--- src/rtl/global_types.sv ---
// global_types: shared typedefs, opcode/funct encodings, ALU ops and address map for mips_soc.
package global_types;
    typedef logic [31:0] logic32;
    typedef logic [15:0] logic16;
    typedef logic [3:0]  logic4;

    localparam logic [5:0] OP_RTYPE = 6'h00;
    localparam logic [5:0] OP_J     = 6'h02;
    localparam logic [5:0] OP_BEQ   = 6'h04;
    localparam logic [5:0] OP_BNE   = 6'h05;
    localparam logic [5:0] OP_ADDI  = 6'h08;
    localparam logic [5:0] OP_ANDI  = 6'h0C;
    localparam logic [5:0] OP_MUL   = 6'h1C;
    localparam logic [5:0] OP_LW    = 6'h23;
    localparam logic [5:0] OP_SW    = 6'h2B;

    localparam logic [5:0] FN_MUL = 6'h02;
    localparam logic [5:0] FN_ADD = 6'h20;
    localparam logic [5:0] FN_SUB = 6'h22;
    localparam logic [5:0] FN_AND = 6'h24;
    localparam logic [5:0] FN_OR  = 6'h25;
    localparam logic [5:0] FN_SLT = 6'h2A;

    typedef enum logic [2:0] {ALU_ADD, ALU_SUB, ALU_AND, ALU_OR, ALU_SLT, ALU_MUL} alu_op_t;

    localparam logic32 ADDR_GPIO_IN  = 32'h0000_0800;
    localparam logic32 ADDR_GPIO_OUT = 32'h0000_0900;
endpackage

--- src/rtl/soc_alu.sv ---
// soc_alu: combinational ALU for mips_soc (add, sub, and, or, signed slt, low-32 mul).
module soc_alu
    import global_types::*;
(
    input  logic32  a,
    input  logic32  b,
    input  alu_op_t op,
    output logic32  y
);
    always_comb begin
        y = op == ALU_SUB ? a - b :
            op == ALU_AND ? a & b :
            op == ALU_OR  ? a | b :
            op == ALU_SLT ? {31'b0, $signed(a) < $signed(b)} :
            op == ALU_MUL ? a * b :
                            a + b;
    end
endmodule

--- src/rtl/mips_soc.sv ---
// mips_soc: single-cycle MIPS subset running a factorial ROM program with 64-word RAM and GPIO.
// Defining SOC_TRACE_EN adds a simulation-only trace of GPIO output register writes.
module mips_soc
    import global_types::*;
(
    input  logic        clock,
    input  logic        reset,
    input  logic [5:0]  gpio_in1,
    output logic32      pc,
    output logic32      instruction,
    output logic32      alu_out,
    output logic32      dmem_wd,
    output logic        dmem_we,
    output logic16      gpio_out
);
    logic32  rf [0:31];
    logic32  ram [0:63];
    logic32  gpio_reg;
    logic [5:0] op, funct;
    logic [4:0] rs, rt, rd, wa;
    logic32  simm, zimm, rs_val, rt_val, alu_b, load_data, wb_data, pc4, pc_next;
    logic    is_r, r_ok, is_mul, we;
    alu_op_t alu_op;

    always_comb begin
        case (pc[7:2])
            6'd0:    instruction = 32'h8C08_0800;
            6'd1:    instruction = 32'h3108_000F;
            6'd2:    instruction = 32'h2009_0001;
            6'd3:    instruction = 32'h1100_0003;
            6'd4:    instruction = 32'h7128_4802;
            6'd5:    instruction = 32'h2108_FFFF;
            6'd6:    instruction = 32'h0800_0003;
            6'd7:    instruction = 32'hAC09_0900;
            6'd8:    instruction = 32'h0800_0000;
            default: instruction = 32'h0000_0000;
        endcase
    end

    assign op     = instruction[31:26];
    assign rs     = instruction[25:21];
    assign rt     = instruction[20:16];
    assign rd     = instruction[15:11];
    assign funct  = instruction[5:0];
    assign simm   = {{16{instruction[15]}}, instruction[15:0]};
    assign zimm   = {16'b0, instruction[15:0]};
    assign rs_val = rs == 5'd0 ? 32'b0 : rf[rs];
    assign rt_val = rt == 5'd0 ? 32'b0 : rf[rt];

    always_comb begin
        is_r   = op == OP_RTYPE;
        is_mul = op == OP_MUL && funct == FN_MUL;
        r_ok   = is_r && (funct == FN_ADD || funct == FN_SUB || funct == FN_AND ||
                          funct == FN_OR || funct == FN_SLT);
        alu_op = is_mul                                 ? ALU_MUL :
                 op == OP_ANDI                          ? ALU_AND :
                 op == OP_BEQ || op == OP_BNE           ? ALU_SUB :
                 is_r && funct == FN_SUB                ? ALU_SUB :
                 is_r && funct == FN_AND                ? ALU_AND :
                 is_r && funct == FN_OR                 ? ALU_OR  :
                 is_r && funct == FN_SLT                ? ALU_SLT :
                                                          ALU_ADD;
        alu_b  = op == OP_ANDI                                            ? zimm :
                 op == OP_ADDI || op == OP_LW || op == OP_SW              ? simm :
                                                                            rt_val;
        we     = r_ok || is_mul || op == OP_ADDI || op == OP_ANDI || op == OP_LW;
        wa     = r_ok || is_mul ? rd : rt;
    end

    soc_alu u_alu (.a(rs_val), .b(alu_b), .op(alu_op), .y(alu_out));

    // Byte addresses below 0x100 hit the 64-word RAM; everything else is memory-mapped or void
    assign load_data = alu_out[31:8] == 24'b0     ? ram[alu_out[7:2]] :
                       alu_out == ADDR_GPIO_IN    ? {26'b0, gpio_in1} : 32'b0;
    assign wb_data   = op == OP_LW ? load_data : alu_out;
    assign dmem_wd   = rt_val;
    assign dmem_we   = op == OP_SW;

    assign pc4     = pc + 32'd4;
    assign pc_next = op == OP_J                              ? {pc4[31:28], instruction[25:0], 2'b00} :
                     (op == OP_BEQ && alu_out == 32'b0) ||
                     (op == OP_BNE && alu_out != 32'b0)      ? pc4 + {simm[29:0], 2'b00} :
                                                               pc4;

    assign gpio_out = gpio_in1[5] ? 16'h0000 : gpio_in1[4] ? gpio_reg[31:16] : gpio_reg[15:0];

    always_ff @(posedge clock or negedge reset) begin
        if (!reset) begin
            pc       <= 32'b0;
            gpio_reg <= 32'b0;
            for (int i = 0; i < 32; i++) rf[i] <= 32'b0;
        end else begin
            pc <= pc_next;
            if (we && wa != 5'd0) rf[wa] <= wb_data;
            if (dmem_we && alu_out == ADDR_GPIO_OUT) gpio_reg <= dmem_wd;
        end
    end

    always_ff @(posedge clock) begin
        if (dmem_we && alu_out[31:8] == 24'b0) ram[alu_out[7:2]] <= dmem_wd;
    end

`ifdef SOC_TRACE_EN
    always_ff @(posedge clock) begin
        if (reset && dmem_we && alu_out == ADDR_GPIO_OUT)
            $display("[%0t] gpio write pc=%h value=%h", $time, pc, dmem_wd);
    end
`endif
endmodule

--- config.mk ---
export PLATFORM = asap7
export DESIGN_NAME = mips_soc
export DESIGN_NICKNAME = d
export VERILOG_FILES = /design/src/rtl/global_types.sv /design/src/rtl/soc_alu.sv /design/src/rtl/mips_soc.sv
export SDC_FILE = /design/constraint.sdc
export NUM_CORES = 2
export LEC_CHECK = 0
export ABC_AREA = 1
export BUFFER_PORTS_ARGS = -buffer_cell BUFx4_ASAP7_75t_R
export CAP_MARGIN = 0
export CORE_AREA = 0.5 0.5 102.8 62.1
export CORNER = BC
export CTS_CLUSTER_SIZE = 12
export DETAILED_ROUTE_END_ITERATION = 12
export DIE_AREA = 0 0 103.3 62.6
export PLACE_DENSITY_LB_ADDON = 0.3
export RECOVER_POWER = 50
export SYNTH_ARGS = -nofsm -noshare
export SYNTH_HDL_FRONTEND = slang
export SYNTH_HIERARCHICAL = 1
export SYNTH_MINIMUM_KEEP_SIZE = 0
export SYNTH_SLANG_ARGS = --single-unit
--- constraint.sdc ---
# times in ps, capacitances in fF
create_clock -name clock -period 1200 [get_ports clock]
set_input_delay 120 -clock clock [delete_from_list [all_inputs] [get_ports clock]]
set_output_delay 120 -clock clock [all_outputs]
set_load 5 [all_outputs]
---- Yosys cells after proc, flatten, opt, wreduce, memory -nomap -nowiden ----
Memories as Yosys holds them, arrays and structs flattened.
Index checks and enable logic that the tools add are counted.
storage, ports and cells
  bits in read-only memories .............. 416
  word-level logic and storage cells ...... 140
  memories kept ........................... 2
  bits in writable memories ............... 2048
  register bits after elaboration ......... 1088
  output and inout port bits .............. 145
  input port bits ......................... 8
cells by class
  mux-type cells .......................... 36
  $lt $le $gt $ge ......................... 5
  add/sub/neg operators ................... 4
  multipliers ............................. 1
  bitwise logic cells ..................... 5
  equal/unequal tests ..................... 21
  reduce and logical (&&, ||, !) cells .... 32
memories
  name             depth  width  read ports  clocked after Yosys merged registers in  wr ports  RTL line        source
  ram              64     32     1           0                                        1         mips_soc.sv:17  logic32 ram [0:63];
  (no name shown)  16     26     1           0                                        0         mips_soc.sv:26  case (pc[7:2])
operator list
  operator                                         number
  bitwise mux 1024 bit                             1
  2-to-1 mux 32 bit                                19
  binary-select mux 32 bit (select 5 bit)          2
  demux 32 bit (select 5 bit)                      1
  adder 32 bit                                     2
  == test 32 x 12 -> 1 bit, second input constant  2
  == test 6 bit, second input constant             7
  adder 32 x 3 -> 32 bit, second input constant    1
  AND 32 bit                                       1
  logical NOT 32 bit                               1
  < comparator 32 bit                              1
  multiplier 32 x 32 -> 32 bit                     1
  2-to-1 mux 16 bit                                2
  bitwise OR 32 bit                                1
  nonzero test 32 bit                              1
  subtractor 32 bit                                1
  logical NOT 24 bit                               1
  2-to-1 mux 3 bit                                 7
  >= comparator 6 bit, second input constant       3
  NOT 5 -> 6 bit                                   3
  == test 6 x 2 -> 1 bit, second input constant    2
  == test 6 x 3 -> 1 bit, second input constant    2
  == test 6 x 4 -> 1 bit, second input constant    2
  logical AND 1 bit                                12
  other kinds (13)                                 28

---- Longest topological paths before layout ----
  depth in word-level cells ............... 22
  depth in mapped cells ................... 56
  mapped depth without buffers ............ 47

---- Modules after synthesis ----
The synthesis kept the hierarchy.
modules (own cells, without submodules)
  module    area each (µm²)  cells an instance  times used  seq. area each (µm²)
  mips_soc  2014.664         16112              1           644.961
  soc_alu   301.427          3018               1           0.000

---- Worst setup path before layout ----
No wires, ideal clock.
  kind .................................... register to register
  from .................................... register pc[3]
  to ...................................... memory ram[30][10] (netlist name)
  setup time .............................. 14.4 ps
  data required time ...................... 1185.6 ps
  setup slack ............................. 95.9 ps
  period minus slack after synthesis ...... 1104.1 ps
  stages on the path, launching flop included .. 50
  arrival ................................. 1089.6 ps
  path buffers ............................ 10
  cell sequence ........................... DFFASRHQNx1 > NOR2x2 > NAND2x2 > INVx2 > AO21x1 > NAND2x2 > INVx4 > BUFx6f > NAND2x1 > AND3x1 > BUFx6f > BUFx6f > AO21x1 > BUFx2 > BUFx2 > BUFx2 > NAND2x1 > FAx1 > [... 14 more ...] > XOR2x2 > INVx1 > OAI21x1 > OAI21x1 > AOI21x1 > OAI21x1 > OR4x1 > NOR2x1 > AND2x2 > INVx1 > NOR2x1 > BUFx6f > NAND3x1 > BUFx3 > OR2x2 > BUFx2 > BUFx2 > OAI21x1
between the ends
  elaborated cells between the ends (all ways) .. 63
  those cells by class .................... add/sub (2); mul (1); eq/ne (17); mux (25); bitwise (4); reduce/logical (13); memory (1)
RTL lines
  element                                               RTL line         source
  from (decl)                                           mips_soc.sv:9    output logic32 pc,
  from (signal assigned)                                mips_soc.sv:93   pc <= pc_next;
  memory read (16 x 26 bit) (*)                         -
  2-to-1 mux 32 bit (*)                                 mips_soc.sv:26
  NOT 5 -> 6 bit (not written as such)                  mips_soc.sv:48   assign rt_val = rt == 5'd0 ? 32'b0 : rf[rt];
  binary-select mux 32 bit (select 5 bit)               mips_soc.sv:48
  2-to-1 mux 32 bit (not written as such) (2 in a row)  mips_soc.sv:48
  2-to-1 mux 32 bit (*)                                 mips_soc.sv:48
  net dmem_wd[2]                                        mips_soc.sv:12   output logic32 dmem_wd,
  2-to-1 mux 32 bit (*)                                 mips_soc.sv:64   op == OP_ADDI || op == OP_LW || op == OP_SW ? simm :
  [... 1 more ...]                                      -
  net alu_b[2]                                          mips_soc.sv:21   logic32 simm, zimm, rs_val, rt_val, alu_b, load_data, wb_data, pc4, pc_next;
  [... 3 more ...]                                      -
  2-to-1 mux 32 bit                                     soc_alu.sv:13    op == ALU_OR ? a | b :
  2-to-1 mux 32 bit                                     soc_alu.sv:12    op == ALU_AND ? a & b :
  2-to-1 mux 32 bit (*)                                 soc_alu.sv:11    y = op == ALU_SUB ? a - b :
  net alu_out[31]                                       mips_soc.sv:11   output logic32 alu_out,
  logical NOT 24 bit (*)                                mips_soc.sv:100  if (dmem_we && alu_out[31:8] == 24'b0) ram[alu_out[7:2]] <= dmem_wd;
  logical AND 1 bit (*)                                 mips_soc.sv:100
  2-to-1 mux 1 bit (*)                                  mips_soc.sv:100
  2-to-1 mux 1 bit (not written as such) (*)            mips_soc.sv:100
  to (decl)                                             mips_soc.sv:17
Mark *: on every way through the listed nets, which the timed path passes. The rest lies on a longest branch. The select of a mux whose other input is x is not followed.

---- Final worst setup path ----
  from .................................... register pc[2]
  to ...................................... memory ram[63][15] (netlist name)
between the ends
  elaborated cells between the ends (all ways) .. 63
  those cells by class .................... add/sub (2); mul (1); eq/ne (17); mux (25); bitwise (4); reduce/logical (13); memory (1)
RTL lines
  element                                               RTL line         source
  memory read (16 x 26 bit) (*)                         -
  2-to-1 mux 32 bit (*)                                 mips_soc.sv:26
  NOT 5 -> 6 bit (not written as such)                  mips_soc.sv:48
  binary-select mux 32 bit (select 5 bit)               mips_soc.sv:48
  2-to-1 mux 32 bit (not written as such) (2 in a row)  mips_soc.sv:48
  2-to-1 mux 32 bit                                     mips_soc.sv:48
  2-to-1 mux 32 bit                                     mips_soc.sv:64
  2-to-1 mux 32 bit (*)                                 mips_soc.sv:63   alu_b = op == OP_ANDI ? zimm :
  net alu_b[6]                                          mips_soc.sv:21
  [... 2 more ...]                                      -
  2-to-1 mux 32 bit                                     soc_alu.sv:14    op == ALU_SLT ? {31'b0, $signed(a) < $signed(b)} :
  2-to-1 mux 32 bit                                     soc_alu.sv:13
  2-to-1 mux 32 bit                                     soc_alu.sv:12
  2-to-1 mux 32 bit (*)                                 soc_alu.sv:11
  logical NOT 24 bit                                    mips_soc.sv:100
  logical AND 1 bit                                     mips_soc.sv:100
  2-to-1 mux 1 bit                                      mips_soc.sv:100
  2-to-1 mux 1 bit (not written as such)                mips_soc.sv:100
Marked as above.

==> results.py <==
metrics = {
    "outcome": {
        "outcome": "complete, but fails checks",
        "violations": "slew limit",
    },
    "worst_setup_path": {
        "critical-path-max-stage-delay_ps": 51,
        "cpMaxStageDelayCell": "DFFASRHQNx1",
        "crit_buf_inv": 16,
        "reg2reg_to": "ram[63][15]$_DFFE_PP_",
        "required_ps": 1304,
        "rr_worst_depth": 49,
        "rrSetupSlack_ps": 6,
        "critical_path_arrival_ps": 1297,
        "endpoint_kind": "register",
        "worstSetupPathType": "register to register",
        "worstPathMaxFanout": 41,
        "cp_top_family": "buffers and inverters",
        "start_kind": "register",
        "r2r-start": "pc[2]$_DFF_PN0_",
    },
    "synthesis": {
        "synth-async-reset-ratio_pct": 5.796,
        "syn_area_sq_mm": 0.002316,
        "synth_area_per_cell_sq_um": 0.1211,
        "synth_cell_type_count": 52,
        "ys_seq_area_share_pct": 27.85,
        "syn_inst": 19130,
        "synth-simple-area-share_pct": 28.80,
        "yosysWarnings": 33,
        "synth-compound-area-share_pct": 25.60,
        "synth_comb_area_leader": "simple AND/OR/NAND/NOR gates",
        "synth_xor_area_share_pct": 1.691,
        "yosys_most_used_dff": "DFFHQNx1",
        "ys_ff_latch": 2174,
        "synth-adder-area-share_pct": 3.521,
    },
    "floorplan": {
        "rows": 228,
        "start_util_pct": 36.81,
        "ios": 153,
        "die-area_sq_mm": 0.006467,
        "die_h_um": 62.60,
        "die_w_um": 103.3,
        "core_sq_mm": 0.006293,
    },
    "pwr": {
        "ir_drop_uv": 10900,
        "total_power_uw": 23040,
        "powerDensity_mw_per_mm2": 9558,
        "p_leak_uw": 1.538,
    },
    "timing": {
        "fmax_mhz": 837.9,
        "period_needed_ps": 1194,
        "tns_ps": 0,
        "setup_viol": 0,
        "finalHoldViolations": 0,
        "slew_headroom_pct": -15.06,
        "post-route-period-util_pct": 99.46,
        "final-max-slew-violation-count": 35,
        "tightest_slew_ps": 368.2,
        "fin_skew_ps": 18.38,
        "rsz0062_at_grt": "yes",
    },
    "run": {
        "drv_cap": 0,
    },
    "placed_design": {
        "place_congestion": 0.6279,
        "port_buffers": 144,
        "dp_hpwl_um": 49790,
    },
    "global_routing": {
        "grt_max_degree": 79,
        "grt_pass1_wl_um": 99500,
        "grt_pass1_vias": 139000,
        "grt_overflow": 0,
        "grtUsageTotal_pct": 12.97,
    },
    "clock_tree": {
        "htree_levels": 4,
        "cts_tree": "done",
        "cts_inserted_buffers": 203,
        "root_buffer": "BUFx24",
        "clock-sinks": 2174,
        "cts.path.max_buffers": 4,
        "clock_latency_ps": 122,
        "clk_pin_slew_ps": 11,
    },
    "finish": {
        "drive_gt1_share_pct": 13.62,
        "syn2layout_area_growth_pct": 4.096,
        "fill_cells": 29580,
        "largest_reg_flops": 2048,
        "nNetsFinal": 19300,
        "diodes": 0,
    },
    "hold_path": {
        "hold_path_depth": 1,
        "hp-start": "pc[12]$_DFF_PN0_",
        "holdPathEnd": "pc[12]$_DFF_PN0_",
        "hp-class": "register to register",
    },
    "route": {
        "drtPass1Iterations": 6,
        "drc": 0,
        "drt_iter0_drc": 2434,
        "totalWireLength_um": 71950,
        "via_per_inst": 8.455,
        "via_count": 167800,
        "wl_per_cell_um": 3.626,
        "postRouteAntennaNets": 0,
    },
}
==> placed cells by master (no fill, tap or decap), drive strengths merged, types with 397 or more instances in the layout <==
cell type	Yosys	layout
AOI21	1978	1978
INV	3041	3044
NAND2	498	498
NOR2	3742	3742
DFFHQN	2048	2048
AND2	604	604
BUF	1715	1372
NOR3	1415	1415
FA	397	397
OAI21	2705	2705
==> power by group <==
| part | leakage [uW] | switching, uW | total (uW) | internal, uW |
|---|---|---|---|---|
| Sequential | 0.352 | 39.9 | 2830 | 2790 |
| Combinational | 1.09 | 13300 | 16700 | 3420 |
| Clock | 0.0967 | 1170 | 3500 | 2330 |
==> synth_stat cells, types with 3 or more instances <==
cell type	n	area, sq um
NOR2x1	3740	327.2
INVx1	2997	131.1
OAI21x1	2705	315.5
DFFHQNx1	2048	597.2
AOI21x1	1978	230.7
NOR3x1	1415	226.9
BUFx2	1166	85.00
AND2x2	604	52.84
NAND2x1	490	42.87
FAx1	397	81.04
AO21x1	222	19.42
BUFx6f	215	31.35
XOR2x2	211	33.84
OA21x2	150	15.31
BUFx3	136	11.90
DFFASRHQNx1	126	47.76
AND3x1	77	6.736
BUFx5	74	8.631
BUFx4	49	5.001
BUFx4f	38	4.432
BUFx12f	36	9.448
OR2x2	32	2.799
XNOR2x2	30	4.811
AO32x1	25	2.916
OA211x2	22	2.566
INVx4	20	1.750
NAND3x1	14	2.245
INVx3	13	0.9477
AO221x1	12	1.750
INVx2	11	0.6415
AO22x1	8	1.050
NAND2x2	8	1.166
NAND3x2	7	2.041
OAI22x1	7	1.021
AND4x1	6	0.6124
AOI22x1	6	0.8748
OR3x1	6	0.5249
OR4x1	5	0.5103
AOI221x1	4	0.8165
MAJx2	4	0.5249
AOI211x1	3	0.5249
==> worst max-delay path by stage <==
stage / cells after the start / end / slack [ps] / startpoint
6_report: 49 / ram[63][15]$_DFFE_PP_ / 6 / pc[2]$_DFF_PN0_
5_1_grt: 45 / ram[48][0]$_DFFE_PP_ / -5 / pc[4]$_DFF_PN0_
4_1_cts: 38 / alu_out[31] / 0.7 / pc[7]$_DFF_PN0_
3_5_place_dp: 50 / ram[49][30]$_DFFE_PP_ / 3 / pc[2]$_DFF_PN0_
3_3_place_gp: 50 / ram[33][25]$_DFFE_PP_ / 7 / pc[2]$_DFF_PN0_
2_1_floorplan: 49 / ram[30][10]$_DFFE_PP_ / 96 / pc[3]$_DFF_PN0_
==> layout make-up <==
| type | instances | area (sq um) | share of cell area [%] |
|---|---|---|---|
| clock buffers | 227 | 91.68 | 3.803 |
| clock inverters | 8 | 2.712 | 0.1125 |
| inverters | 3041 | 135.0 | 5.601 |
| multi-input cells | 12200 | 1383 | 57.36 |
| flip-flops and latches | 2174 | 645.0 | 26.75 |
| well taps | 916 | 26.71 | 1.108 |
| tie cells | 134 | 5.861 | 0.2431 |
| repair buffers | 1145 | 121.1 | 5.022 |
==> metrics by stage <==
| stage | area (sq um) | hold slack (ps) | cells | worst slack (ps) | utilization (%) |
|---|---|---|---|---|---|
| 2_1_floorplan | 2322 | 38.02 | 19260 | 95.91 | - |
| 6_report | 2411 | 40.76 | 19840 | 6.484 | 38.31 |
| 4_1_cts | 2405 | 8.628 | 19800 | 0.7342 | 38.21 |
| 3_5_place_dp | 2308 | 39.67 | 19550 | 2.839 | 36.68 |
| 3_3_place_gp | 2308 | 39.77 | 19550 | 7.126 | 36.68 |
| 5_1_grt | 2411 | 40.84 | 19840 | -4.795 | 38.31 |
==> metal layers <==
metal	track usage, %	part of all wire (%)	routed length, um	vias to the layer above
M7	0	0	0	-
M6	0.2194	0.21	151	0
M5	0.9306	1.1	809	48
M4	6.192	16	11500	848
M3	22.35	42	29860	12650
M2	34.28	41	29630	96140
M1	-	-	-	58090
==> cell families after synthesis <==
kind of cell / Yosys count
flip-flops: 2174
XOR/XNOR: 244
AO/OA/AOI/OAI: 5145
adder cells (fa/ha/maj): 401
buffers and inverters: 4756
AND/OR/NAND/NOR: 6408
other: 2
==> repair_timing <==
action                                  CTS  global route
setup buffers                            10            43
cloned                                    1             0
endpoints found under the setup margin  122          1526
hold buffers                              4             0
pin swaps                                15            36
gates resized for setup                  11            51
endpoints found under the hold margin    51             0
No activity file was read; power rests on OpenSTA's default activity.
